**src/rtl/hub75_rx.sv**
```systemverilog
// HUB75 panel-side receiver: oversamples the driver's pins, rebuilds each shifted row and
// streams it out as per-pixel valid/ready writes, flagging short rows and early latches.
module hub75_rx #(
  parameter int unsigned WIDTH = 32,
  parameter int unsigned ROWS  = 8,
  parameter int unsigned ABW   = 3,
  parameter int unsigned CW    = 5
) (
  input  logic           clk,
  input  logic           reset,
  input  logic           hub_clk,
  input  logic           hub_lat,
  input  logic           hub_oe,
  input  logic [ABW-1:0] hub_abc,
  input  logic [5:0]     hub_rgb,
  output logic           wr_valid,
  input  logic           wr_ready,
  output logic [ABW-1:0] wr_row,
  output logic [CW-1:0]  wr_col,
  output logic [5:0]     wr_data,
  output logic           row_done,
  output logic           frame_done,
  output logic [ABW-1:0] lit_row,
  output logic           len_err,
  output logic           overrun_err,
  input  logic           err_clear
);

  localparam int unsigned SW = ABW + 9;
  localparam logic [CW:0] CNT_FULL = (CW + 1)'(WIDTH);
  localparam logic [CW:0] CNT_SAT = (CW + 1)'(WIDTH + 1);
  localparam logic [CW-1:0] COL_LAST = CW'(WIDTH - 1);
  localparam logic [ABW-1:0] ROW_LAST = ABW'(ROWS - 1);

  typedef enum logic {StIdle, StDrain} state_e;

  state_e r_state, w_state_next;

  // All pins share one synchronizer so data, address and oe stay aligned with the strobes.
  logic [SW-1:0] r_s1, r_s2;
  logic [1:0]    r_s3;

  logic [WIDTH*6-1:0] r_sr, r_buf, w_sr_next;
  logic [CW:0]        r_cnt, w_cnt_inc;
  logic [CW-1:0]      r_col;
  logic [ABW-1:0]     r_row, r_lit;
  logic               r_len_err, r_ovr_err;

  logic           w_clk_rise, w_lat_rise, w_oe, w_hs, w_last, w_accept;
  logic [ABW-1:0] w_abc;
  logic [5:0]     w_rgb;

  assign w_clk_rise = r_s2[SW-1] & ~r_s3[1];
  assign w_lat_rise = r_s2[SW-2] & ~r_s3[0];
  assign w_oe       = r_s2[SW-3];
  assign w_abc      = r_s2[ABW+5:6];
  assign w_rgb      = r_s2[5:0];

  // First-shifted pixel migrates up to column WIDTH-1.
  assign w_sr_next = w_clk_rise ? {r_sr[WIDTH*6-7:0], w_rgb} : r_sr;
  assign w_cnt_inc = (w_clk_rise && r_cnt != CNT_SAT) ? r_cnt + 1'b1 : r_cnt;

  assign wr_valid   = (r_state == StDrain);
  assign w_hs       = wr_valid & wr_ready;
  assign w_last     = (r_col == COL_LAST);
  assign row_done   = w_hs & w_last;
  assign frame_done = row_done & (r_row == ROW_LAST);

  assign wr_row      = r_row;
  assign wr_col      = r_col;
  assign wr_data     = r_buf[int'(r_col)*6 +: 6];
  assign lit_row     = r_lit;
  assign len_err     = r_len_err;
  assign overrun_err = r_ovr_err;

  always_comb begin
    w_state_next = r_state;
    w_accept     = 1'b0;
    unique case (r_state)
      StIdle: begin
        if (w_lat_rise) begin
          w_accept     = 1'b1;
          w_state_next = StDrain;
        end
      end
      StDrain: begin
        if (w_hs && w_last) w_state_next = StIdle;
      end
    endcase
  end

  always_ff @(posedge clk) begin
    if (reset) begin
      r_state   <= StIdle;
      r_s1      <= '0;
      r_s2      <= '0;
      r_s3      <= '0;
      r_sr      <= '0;
      r_buf     <= '0;
      r_cnt     <= '0;
      r_col     <= '0;
      r_row     <= '0;
      r_lit     <= '0;
      r_len_err <= 1'b0;
      r_ovr_err <= 1'b0;
    end else begin
      r_state <= w_state_next;
      r_s1    <= {hub_clk, hub_lat, hub_oe, hub_abc, hub_rgb};
      r_s2    <= r_s1;
      r_s3    <= r_s2[SW-1:SW-2];
      r_sr    <= w_sr_next;

      // Accepted latch takes the same-cycle shift, and its count reset overrides the increment.
      if (w_accept) begin
        r_buf <= w_sr_next;
        r_row <= w_abc;
        r_cnt <= '0;
      end else begin
        r_cnt <= w_cnt_inc;
      end

      if (w_accept) r_col <= '0;
      else if (w_hs) r_col <= w_last ? '0 : r_col + 1'b1;

      if (w_oe) r_lit <= w_abc;

      if (err_clear) begin
        r_len_err <= 1'b0;
        r_ovr_err <= 1'b0;
      end else begin
        if (w_accept && w_cnt_inc != CNT_FULL) r_len_err <= 1'b1;
        if (w_lat_rise && r_state == StDrain) r_ovr_err <= 1'b1;
      end
    end
  end

endmodule

```
**config.mk**
```make
export PLATFORM = asap7
export DESIGN_NAME = hub75_rx
export DESIGN_NICKNAME = d
export VERILOG_FILES = /design/src/rtl/hub75_rx.sv
export SDC_FILE = /design/constraint.sdc
export NUM_CORES = 1
export LEC_CHECK = 0
export BUFFER_PORTS_ARGS = -buffer_cell BUFx4_ASAP7_75t_R
export CAP_MARGIN = 20
export CORE_ASPECT_RATIO = 0.9
export CORE_MARGIN = 0.75
export CORE_UTILIZATION = 50
export CORNER = BC
export DETAILED_ROUTE_END_ITERATION = 12
export PLACE_DENSITY = 0.68
export SYNTH_ARGS = -nofsm -noshare
export SYNTH_HDL_FRONTEND = slang
export SYNTH_SLANG_ARGS = --single-unit
```
**constraint.sdc**
```tcl
# times in ps, capacitances in fF
create_clock -name clk -period 260 [get_ports clk]
set_input_delay 13 -clock clk [delete_from_list [all_inputs] [get_ports clk]]
set_output_delay 13 -clock clk [all_outputs]
set_load 3 [all_outputs]
```
After elaboration in Yosys (flattened, before gate mapping):

Index checks and enable logic that the tools add are counted.

* register bits after elaboration: 430
* bits in latches: 0
* bits in writable memories: 0
* ROM bits: 0
* logic and storage cells: 41
* memories kept: 0

* $add $sub $neg: 2
* $mul: 1
* div/mod/pow operators: 0
* order comparisons: 0
* equality and inequality tests: 4
* shift-type cells: 1
* muxes and demuxes: 7
* bitwise logic cells: 8
* reductions and logical operators: 6

Operators with widths (number)
* two-way mux 192 bit: 1
* indexed part select 192 x 9 -> 6 bit: 1
* inequality test 6 bit, second input constant: 2
* multiplier 5 x 2 -> 7 bit, second input constant: 1
* adder 6 x 1 -> 6 bit, second input constant: 1
* two-way mux 6 bit: 1
* adder 5 x 1 -> 5 bit, second input constant: 1
* AND 1 bit: 5
* equality test 5 bit, second input constant: 1
* two-way mux 5 bit: 1
* logical AND 1 bit: 4
* OR reduction 2 bit: 2
* equality test 3 bit, second input constant: 1
* two-way mux 1 bit: 3
* inverter 1 bit: 3
* case mux 1 bit (2 select lines): 1

Longest topological paths before layout:

Gate-level depths: netlist of run 1.

* depth in word-level cells: 6
* depth in mapped cells: 8
* depth with buffers taken out: 5

Worst setup path after synthesis of run 1:

Ideal clock, no wire load.

* kind: register to output
* from: register r_col[0] (netlist: wr_col[0])
* to: output port frame_done
* arrival time: 188.7 ps
* setup slack: 58.3 ps
* stages on the path, launching flop included: 8
* path through: DFFHQNx1 > BUFx6f > BUFx6f > BUFx6f > OR5x1 > OR3x1 > OR4x1 > INVx2

* cells in the longest elaborated chain, start to end: 3

RTL lines
* start, declared: RTL line 45 `logic [CW-1:0] r_col;`
* start signal, assigned: RTL line 123 `else if (w_hs) r_col <= w_last ? '0 : r_col + 1'b1;`
* equality test 5 bit: RTL line 65 `assign w_last = (r_col == COL_LAST);`
* AND 1 bit: RTL line 66 `assign row_done = w_hs & w_last;`
* AND 1 bit: RTL line 67 `assign frame_done = row_done & (r_row == ROW_LAST);`
* end, declared: RTL line 22 `output logic frame_done,`

No other way between the ends.

Worst setup path in the final report of run 1:

* from: register r_col[0] (netlist: wr_col[0])
* to: output port wr_data[0]

* cells in the longest elaborated chain, start to end: 2

RTL lines
* multiplier 5 x 2 -> 7 bit: RTL line 71 `assign wr_data = r_buf[int'(r_col)*6 +: 6];`
* indexed part select 192 x 9 -> 6 bit: RTL line 71
* end, declared: RTL line 20 `output logic [5:0] wr_data,`

No other way between the ends.

==> run_results.csv, run 1 <==
group,metric,value,unit
timing,slew_headroom,66.2,%
critical_path,crit_type,"flip-flop to output port",
route,finalWirelength,4830,um
timing,hold_viol,0,
pwr,max-vdd-ir-drop,0.00728,V
floorplanning,io_pins,38,
clock_network,clockRootBuffer,"BUFx8",
yosys,ys_ff_latch,430,
floorplanning,dieWidth,25.9,um
timing,finClkSkew,7.86,ps
critical_path,cp_max_fo,7,
timing,fin_crit,304,ps
global_routing,grt-ovfl-total,0,
critical_path,cp_cell_sequence,"BUFx6f > BUFx24 > NAND2x1 > OA211x2 > OR3x1 > AO33x2 > AO221x1 > BUFx4f",
global_routing,grt_pass1_wl,7380,um
global_routing,grt_max_degree,65,
place,dp_cells,1928,
clock_network,cts_sinks,430,
cells_and_area,fin_area,275,um2
critical_path,cp_slowest_cell,"DFFHQNx3",
yosys,synth_warnings,1,
clock_network,path_clk_slew,19,ps
floorplanning,fp.dieH,23.5,um
outcome,violations,"setup timing",
pwr,leakage,191,nW
route,first_pass_iters,6,
timing,tightest_slew,108,ps
floorplanning,die_area,608,um2
critical_path,critPathMaxStageDelay,53,ps
floorplanning,row_count,81,
route,wl_per_cell,2.37,um
critical_path,path_buf_inv,3,
clock_network,cts_tree,"done",
place,place_area,258,um2
outcome,status,"finished, violations left",
timing,finalSetupViolations,8,
floorplanning,core,533,um2
timing,rsz0062_at_grt,"true",
min_path,hp-class,"primary input to flip-flop",
timing,clock.fmax,3.29,GHz
critical_path,crit_required,247,ps
timing,worst_slack,-43.9,ps
floorplanning,start_util,50.3,%
critical_path,rr_startpoint,"r_s2[11]$_SDFF_PP0_",
cells_and_area,n_fill_cell,2480,
clock_network,htreeDepth,1,
yosys,netlist_instances,2015,
job,cap_violations,0,
route,vias,15900,
critical_path,rrSetupSlack,36,ps
yosys,yosysSeqAreaShare,46.8,%
cells_and_area,finalNonFillerCells,2042,
yosys,synth_top_area_share,46.8,%
critical_path,worstPathArrival,291,ps
cells_and_area,syn2layout_area_growth,2.61,%
clock_network,clk_latency,72,ps
yosys,synth.net_count,2031,
place,globalplace.congestion,0.539,
yosys,yosys.cell_types.count,31,
cells_and_area,antenna_cells,0,
cells_and_area,fin_nets,1881,
route,via_per_inst,7.81,
timing,final.period_utilization,117,%
min_path,min_path_cells,6,
route,drt_iter0_drc,451,
clock_network,cts_buffers,22,
critical_path,reg2reg_depth,6,
global_routing,grt_use_total,9.19,%
yosys,yosys.area.top_type,"DFFHQNx1",
yosys,synth_area,268,um2
critical_path,start_kind,"flip-flop",
critical_path,crit_family,"compound AO/OA/AOI/OAI gates",
min_path,hold_start,"hub_clk",
critical_path,path_depth,8,
global_routing,grt_pass1_vias,14300,
route,drc_errors,0,
clock_network,cts.path.max_buffers,3,
timing,setup_tns,-289,ps
place,numPortBuffers,37,
min_path,worst_hold_path.endpoint,"r_s1[11]$_SDFF_PP0_",
place,hpwl,2820,um
cells_and_area,drive_above_1_share,39.4,%
timing,finalMaxSlewViolations,0,
yosys,avgSynthCellArea,0.133,um2
critical_path,endpoint_kind,"output port",
critical_path,r2r_end,"r_buf[190]$_SDFFE_PP0P_",
route,ant_nets,0,
pwr,powerDensity,18600,nW/um2
yosys,synthTopCellsByArea,"DFFHQNx1, NAND2x1, OA211x2, BUFx2, OA21x2",
kinds of logic after synthesis:
kind of cell / count (synthesis) / share of synthesized area (%)
buf+inv: 529 / 12.5
compound gates: 533 / 23.4
xor+xnor: 3 / 0.180
simple gates: 520 / 17.1
flops: 430 / 46.8
cells in the final DEF (no fill, tap or decap), types with 3 or more instances in the layout:
cell type,n
BUFx2,64
NAND2x1,390
OR4x1,5
BUFx12f,5
INVx1,185
BUFx6f,27
AND3x1,6
AO221x1,6
BUFx3,31
BUFx4f,6
OA211x2,255
DFFHQNx1,429
BUFx4,29
OR3x1,27
NOR2x1,17
INVx3,8
OA22x2,60
AOI211x1,3
AND2x4,9
BUFx12,3
AND2x2,54
OR2x2,4
AO22x1,5
BUFx8,4
AOI221x1,18
AO21x1,41
OA21x2,138
INVx2,5
BUFx16f,24
state kept, by name, indices dropped and copies added (netlist names):
signal / cells
r_cnt: 6
r_s3: 2
r_sr: 192
wr_valid: 1
lit_row: 3
overrun_err: 1
wr_col: 5
r_buf: 192
len_err: 1
r_s2: 12
wr_row: 3
r_s1: 12
final cells by class:
class | count | area (um2) | share of cell area, %
clock buffer | 32 | 8.16 | 2.97
clock inverter | 7 | 0.510 | 0.186
inverter | 191 | 8.46 | 3.07
multi-input combinational | 1056 | 110 | 39.9
sequential | 430 | 125 | 45.6
tap | 162 | 4.72 | 1.72
timing repair buffer | 164 | 18.1 | 6.57
Yosys cell counts, drive strengths merged:
library cell  instances
OA211               255
NOR2                 17
AND3                  7
OR2                   4
AOI211                3
OA21                138
XOR2                  1
AO33                  2
OR3                  29
AO22                  7
OAI21                 1
OR5                   2
AOI21                 2
OR4                   5
AO221                 6
NAND2               391
OA22                 60
XNOR2                 2
INV                 191
AND4                  1
NOR3                  1
AOI221               18
BUF                 338
DFFHQN              430
AO21                 41
AND2                 63
worst max path at each step:
stage | start | end | slack [ps]
2_1_floorplan | wr_col[0]$_SDFFE_PP0P_ | frame_done | 58
3_3_place_gp | wr_col[0]$_SDFFE_PP0P_ | frame_done | 20
3_5_place_dp | wr_col[0]$_SDFFE_PP0P_ | frame_done | 22
4_1_cts | wr_col[0]$_SDFFE_PP0P_ | wr_data[5] | -46
5_1_grt | wr_col[0]$_SDFFE_PP0P_ | wr_data[0] | -53
6_report | wr_col[0]$_SDFFE_PP0P_ | wr_data[0] | -44
stage by stage:
step / setup WS (ps) / hold WS [ps] / util, % / power, mW
CTS: -46.1 / 1.81 / 51.3 / 5.12
global route: -52.8 / 0.707 / 51.6 / 5.23
detailed placement: 22.2 / 32.6 / 48.4 / 3.41
global placement: 19.7 / 32.5 / 48.4 / 3.41
floorplan: 58.3 / 15.2 / - / 3.40
finish: -43.9 / 3.24 / 51.6 / 5.12
worst min-delay path, stage by stage:
cell	delay [ps]
BUFx2	10
BUFx2	12
BUFx4	17
BUFx2	12
AND2x2	12
BUFx2	12
power breakdown:
group	internal (mW)	switching (mW)	leakage (nW)
registers	2.68	0.0846	70.3
logic	0.320	0.286	113
clock network	0.886	0.859	8.36
repair_timing:
action,4_1_cts,5_1_grt
pin swaps,5,7
setup buffers,4,2
cloned,6,4
resized for setup,17,28
endpoints found under the hold margin,30,0
hold buffers,60,0
setup endpoints to repair,8,8
per-layer routing:
metal,vias to the layer above,global-route usage [%],routed length (um)
M5,0,1.12,73
M2,8951,24.0,2100
M7,-,0,0
M1,6196,-,-
M6,0,0,0
M4,61,1.48,370
M3,732,18.2,2290
Power figures use the tool's default switching activity.
==> inputs of run 2 (changes only) <==
--- a/config.mk
+++ b/config.mk
@@ -9,10 +9,11 @@
 export CAP_MARGIN = 20
 export CORE_ASPECT_RATIO = 0.9
 export CORE_MARGIN = 0.75
-export CORE_UTILIZATION = 50
+export CORE_UTILIZATION = 48
 export CORNER = BC
 export DETAILED_ROUTE_END_ITERATION = 12
-export PLACE_DENSITY = 0.68
+export GPL_ROUTABILITY_DRIVEN = 0
+export PLACE_DENSITY = 0.66
 export SYNTH_ARGS = -nofsm -noshare
 export SYNTH_HDL_FRONTEND = slang
 export SYNTH_SLANG_ARGS = --single-unit
==> run 2 against run 1 <==
Compared with the run above:
- the flow still finishes with violations (setup timing)
- register-to-register slack worse by 17 ps
- clock-buffer cell count unchanged
- via count down 1.3%
- core utilization down 1.3 points
- global-route usage down 0.22 points
- sequential power about the same
- fmax up 0.77%
- final cell count up 0.39%
- clock power up 6%
- setup slack better by 2.3 ps
- sequential share of layout area down 0.37 points
- non-clock buffer count up 8
- largest power group unchanged
==> run_results.csv, run 2 (synthesis results as in run 1) <==
group,metric,value,unit
cells_and_area,final_cell_mix,"DFFHQNx1, NAND2x1, OA211x2",
cells_and_area,final_common_cell,"DFFHQNx1",
timing,finalMaxSlewViolations,0,
floorplanning,fp.dieH,23.9,um
global_routing,grt_most_used_layer,"M2",
place,hpwl,2870,um
route,via_per_inst,7.68,
place,numPortBuffers,37,
critical_path,crit_type,"flip-flop to output port",
global_routing,grt_pass1_wl,7440,um
cells_and_area,syn2layout_area_growth,3.45,%
floorplanning,core,551,um2
global_routing,use_m2,23.5,%
critical_path,endpoint_kind,"output port",
timing,finalSetupViolations,8,
global_routing,gr-usage-m3,17.6,%
route,wl_per_cell,2.32,um
timing,setup_tns,-307,ps
clock_network,clk_latency,73,ps
place,place_ws,29.8,ps
cells_and_area,fin_nets,1889,
route,first_pass_iters,4,
cells_and_area,antenna_cells,0,
pwr,max-vdd-ir-drop,0.00666,V
timing,worst_slack,-41.5,ps
timing,clock.fmax,3.32,GHz
floorplanning,io_pins,38,
global_routing,grt_pass1_vias,14300,
critical_path,worstPathArrival,289,ps
route,finalWirelength,4750,um
pwr,finalPower,5.22,mW
clock_network,htreeDepth,1,
min_path,hp-class,"primary input to flip-flop",
timing,final.period_utilization,116,%
outcome,status,"finished, violations left",
timing,tightest_slew,137,ps
timing,fin_crit,302,ps
cells_and_area,top_regs,"r_buf (192), r_sr (192)",
global_routing,grt_max_degree,68,
clock_network,cts_sinks,430,
cells_and_area,seq_area,125,um2
global_routing,m4_usage,1.41,%
pwr,powerDensity,18800,nW/um2
pwr,leakage,194,nW
job,cap_violations,0,
route,drc_errors,0,
floorplanning,row_count,82,
clock_network,cts_buffers,22,
floorplanning,start_util,48.6,%
global_routing,grt_use_total,8.96,%
clock_network,cts.path.max_buffers,3,
clock_network,path_clk_slew,20,ps
timing,rsz0062_at_grt,"true",
timing,finClkSkew,8.40,ps
floorplanning,dieWidth,26.4,um
clock_network,cts_tree,"done",
cells_and_area,finalNonFillerCells,2050,
cells_and_area,n_fill_cell,2568,
critical_path,cp_max_fo,7,
place,dp_cells,1935,
timing,hold_viol,0,
route,vias,15700,
critical_path,crit_required,247,ps
critical_path,start_kind,"flip-flop",
cells_and_area,drive_above_1_share,39.9,%
global_routing,grt-ovfl-total,0,
clock_network,clockRootBuffer,"BUFx8",
cells_and_area,multi_input_area,110,um2
timing,hold_slack,3.29,ps
floorplanning,die_area,632,um2
route,ant_nets,0,
route,drt_iter0_drc,486,
timing,slew_headroom,57.1,%
outcome,violations,"setup timing",
[run 2: final timing paths]
path | start | to | cells after the start | slack, ps
worst max-delay path | wr_col[0]$_SDFFE_PP0P_ | wr_data[1] | 9 | -42
worst min-delay path | hub_oe | r_s1[9]$_SDFF_PP0_ | 6 | 3
worst max register to register | wr_valid$_SDFF_PP0_ | r_buf[190]$_SDFFE_PP0P_ | 5 | 19
worst min register to register | r_s1[4]$_SDFF_PP0_ | r_s2[4]$_SDFF_PP0_ | 1 | 30
[run 2: layer usage]
metal	part of all wire, %	wire length, um
M2	45	2140
M3	47	2220
M4	6.9	326
M5	1.3	64
M6	0	0
M7	0	0
[run 2: worst max-delay path, cell delays in order (launching register included)]
cell      delay [ps]
DFFHQNx3          52
BUFx6f            20
BUFx12f           17
BUFx12f           14
NAND2x2            5
OA211x2           28
OR3x1             21
AO221x1           24
OA21x2            16
BUFx6f            14
[run 2: metrics by stage]
step	instance area (um2)	util (%)
2_1_floorplan	268	-
3_3_place_gp	259	47.0
3_5_place_dp	259	47.0
4_1_cts	277	50.2
5_1_grt	277	50.3
6_report	277	50.3
[run 2: layout make-up]
class | count | area share [%]
repair buffers | 172 | 6.97
clock inverters | 5 | 0.131
well taps | 164 | 1.72
clock buffers | 32 | 3.21
multi-input cells | 1056 | 39.7
flip-flops and latches | 430 | 45.2
inverters | 191 | 3.04
[run 2: repair_timing]
item                       CTS  global route
hold endpoints to repair    32             1
setup buffers                7             1
pin swaps                   23            15
hold buffers                60             1
setup endpoints to repair    8             8
gates cloned                 9             1
resized for setup           61             7
[run 2: power by group]
part | leakage (nW) | total (mW) | internal [mW] | switching [mW]
sequential | 70.3 | 2.77 | 2.68 | 0.0864
combinational | 115 | 0.614 | 0.329 | 0.285
clock | 9.08 | 1.84 | 0.975 | 0.862
==> inputs of run 3 (changes only) <==
--- a/config.mk
+++ b/config.mk
@@ -11,6 +11,7 @@
 export CORE_MARGIN = 0.75
 export CORE_UTILIZATION = 48
 export CORNER = BC
+export CTS_BUF_LIST = BUFx4_ASAP7_75t_R
 export DETAILED_ROUTE_END_ITERATION = 12
 export GPL_ROUTABILITY_DRIVEN = 0
 export PLACE_DENSITY = 0.66
==> run 3 against run 2 <==
Compared with the run above:
- highest routed layer unchanged
- the flow still finishes with violations (setup timing)
- combinational power up 0.8%
- largest cell class unchanged
- power up 0.85%
- sequential share of layout area down 0.56 points
==> run_results.csv, run 3 (synthesis results as in run 1) <==
group,metric,value,unit
outcome,status,"finished, violations left",
pwr,clock_power_share,35.6,%
min_path,hp-class,"primary input to flip-flop",
timing,tightest_slew,148,ps
critical_path,cp_max_fo,17,
critical_path,critPathMaxStageDelay,52,ps
pwr,finalPower,5.26,mW
clock_network,cts_sinks,430,
timing,finClkSkew,5.63,ps
pwr,combPwrFrac,11.8,%
floorplanning,fp.dieH,23.9,um
clock_network,path_clk_slew,14,ps
pwr,powerDensity,18800,nW/um2
critical_path,path_buf_inv,3,
timing,setup_tns,-323,ps
critical_path,crit_type,"flip-flop to output port",
clock_network,cts_tree,"done",
timing,hold_slack,5.32,ps
cells_and_area,fin_nets,1954,
pwr,p_int,3.99,mW
timing,final.period_utilization,118,%
global_routing,grt_pass1_wl,7640,um
cells_and_area,fin_util,50.9,%
min_path,worst_hold_path.endpoint,"wr_col[0]$_SDFFE_PP0P_",
floorplanning,dieWidth,26.4,um
critical_path,reg2reg_depth,5,
route,via_per_inst,7.51,
floorplanning,core,551,um2
timing,finalMaxSlewViolations,0,
critical_path,cp_cell_sequence,"BUFx6f > BUFx4f > NAND2x1 > OA211x2 > OR3x1 > AO221x1 > OA21x2 > BUFx4",
route,finalWirelength,4890,um
critical_path,crit_required,247,ps
clock_network,clockRootBuffer,"BUFx4",
pwr,seq_power_share,52.7,%
timing,slew_headroom,53.9,%
clock_network,cts_buffers,72,
route,first_pass_iters,4,
cells_and_area,finalNonFillerCells,2146,
critical_path,r2r_end,"r_buf[166]$_SDFFE_PP0P_",
cells_and_area,drive_above_1_share,42.7,%
pwr,sw_frac_of_total,24.1,%
global_routing,grt_use_total,9.33,%
cells_and_area,final_cell_mix,"DFFHQNx1, NAND2x1, OA211x2",
place,hpwl,2870,um
clock_network,htreeDepth,3,
floorplanning,die_area,632,um2
global_routing,grt_pass1_vias,14800,
critical_path,rr_startpoint,"wr_valid$_SDFF_PP0_",
pwr,leakage,195,nW
route,ant_nets,0,
cells_and_area,top_regs,"r_buf (192), r_sr (192)",
critical_path,cp_slowest_cell,"DFFHQNx3",
min_path,min_path_cells,6,
critical_path,rrSetupSlack,19,ps
pwr,max-vdd-ir-drop,0.00602,V
job,cap_violations,0,
global_routing,grt-ovfl-total,0,
clock_network,clk_latency,78,ps
route,drc_errors,0,
timing,worst_slack,-47.5,ps
cells_and_area,n_fill_cell,2626,
timing,hold_viol,0,
min_path,hold_start,"wr_ready",
route,vias,16100,
outcome,violations,"setup timing",
cells_and_area,syn2layout_area_growth,4.75,%
route,drt_iter0_drc,390,
place,dp_cells,1935,
floorplanning,row_count,82,
clock_network,cts.path.max_buffers,3,
timing,rsz0062_at_grt,"true",
timing,finalSetupViolations,8,
floorplanning,io_pins,38,
cells_and_area,final_common_cell,"DFFHQNx1",
critical_path,endpoint_kind,"output port",
floorplanning,start_util,48.6,%
timing,fin_crit,308,ps
critical_path,start_kind,"flip-flop",
global_routing,grt_max_degree,68,
timing,clock.fmax,3.25,GHz
place,numPortBuffers,37,
critical_path,crit_family,"compound AO/OA/AOI/OAI gates",
pwr,switchingPower,1.27,mW
cells_and_area,antenna_cells,0,
critical_path,worstPathArrival,295,ps
route,wl_per_cell,2.28,um
-- run 3: cell count changes in the layout (fill, tap and decap cells not counted), sizes merged --
cell,delta
BUF,+89
INV,+7
-- run 3: what timing repair did --
item / CTS / global route
resized for setup: 64 / 10
gates cloned: 9 / 2
endpoints found under the setup margin: 8 / 8
hold endpoints to repair: 42 / 0
setup buffers: 8 / 3
hold buffers: 73 / 0
pin swaps: 15 / 18
-- run 3: final cells by class --
type,count,area (um2),area share [%]
inverters,191,8.47,3.02
flip-flops and latches,430,125,44.7
well taps,164,4.78,1.70
clock inverters,12,0.744,0.265
repair buffers,187,20.7,7.36
clock buffers,106,10.8,3.85
multi-input cells,1056,110,39.1
-- run 3: how the worst max path moves through the flow --
stage	start	end	slack, ps	cells after the start
after floorplan	wr_col[0]$_SDFFE_PP0P_	frame_done	58	7
final	wr_col[0]$_SDFFE_PP0P_	wr_data[4]	-48	8
after detailed placement	wr_valid$_SDFF_PP0_	r_buf[71]$_SDFFE_PP0P_	30	5
after CTS	wr_col[0]$_SDFFE_PP0P_	wr_data[3]	-50	9
after global placement	wr_col[0]$_SDFFE_PP0P_	wr_data[2]	31	7
after global routing	wr_col[0]$_SDFFE_PP0P_	wr_data[1]	-60	9
-- run 3: power groups by stage --
| stage | Clock (mW) | Combinational (mW) | Sequential, mW |
|---|---|---|---|
| 2_1_floorplan | 0 | 0.556 | 2.84 |
| 3_3_place_gp | 0 | 0.565 | 2.85 |
| 3_5_place_dp | 0 | 0.568 | 2.85 |
| 4_1_cts | 1.89 | 0.613 | 2.77 |
| 5_1_grt | 1.98 | 0.647 | 2.78 |
| 6_report | 1.87 | 0.619 | 2.77 |
-- run 3: per-stage QoR --
| stage | setup WS, ps | area [um2] |
|---|---|---|
| floorplan | 58.3 | 268 |
| global placement | 31.2 | 259 |
| detailed placement | 29.8 | 259 |
| CTS | -49.9 | 280 |
| global route | -59.9 | 281 |
| finish | -47.5 | 281 |
-- run 3: per-layer routing --
metal	vias to the layer above	global-route usage [%]	part of all wire (%)	wire length, um
M1	6371	-	-	-
M5	0	2.01	2.3	111
M2	8985	23.6	45	2190
M4	111	2.49	7.5	367
M6	0	0	0	0
M3	659	17.5	45	2220
M7	-	0	0	0
-- run 3: worst register-to-register path, stage by stage (launching register included) --
cell and delay (ps):
DFFHQNx1 50, INVx1 20, OR3x4 44, AND2x4 37
BUFx6f 59, OA22x2 25
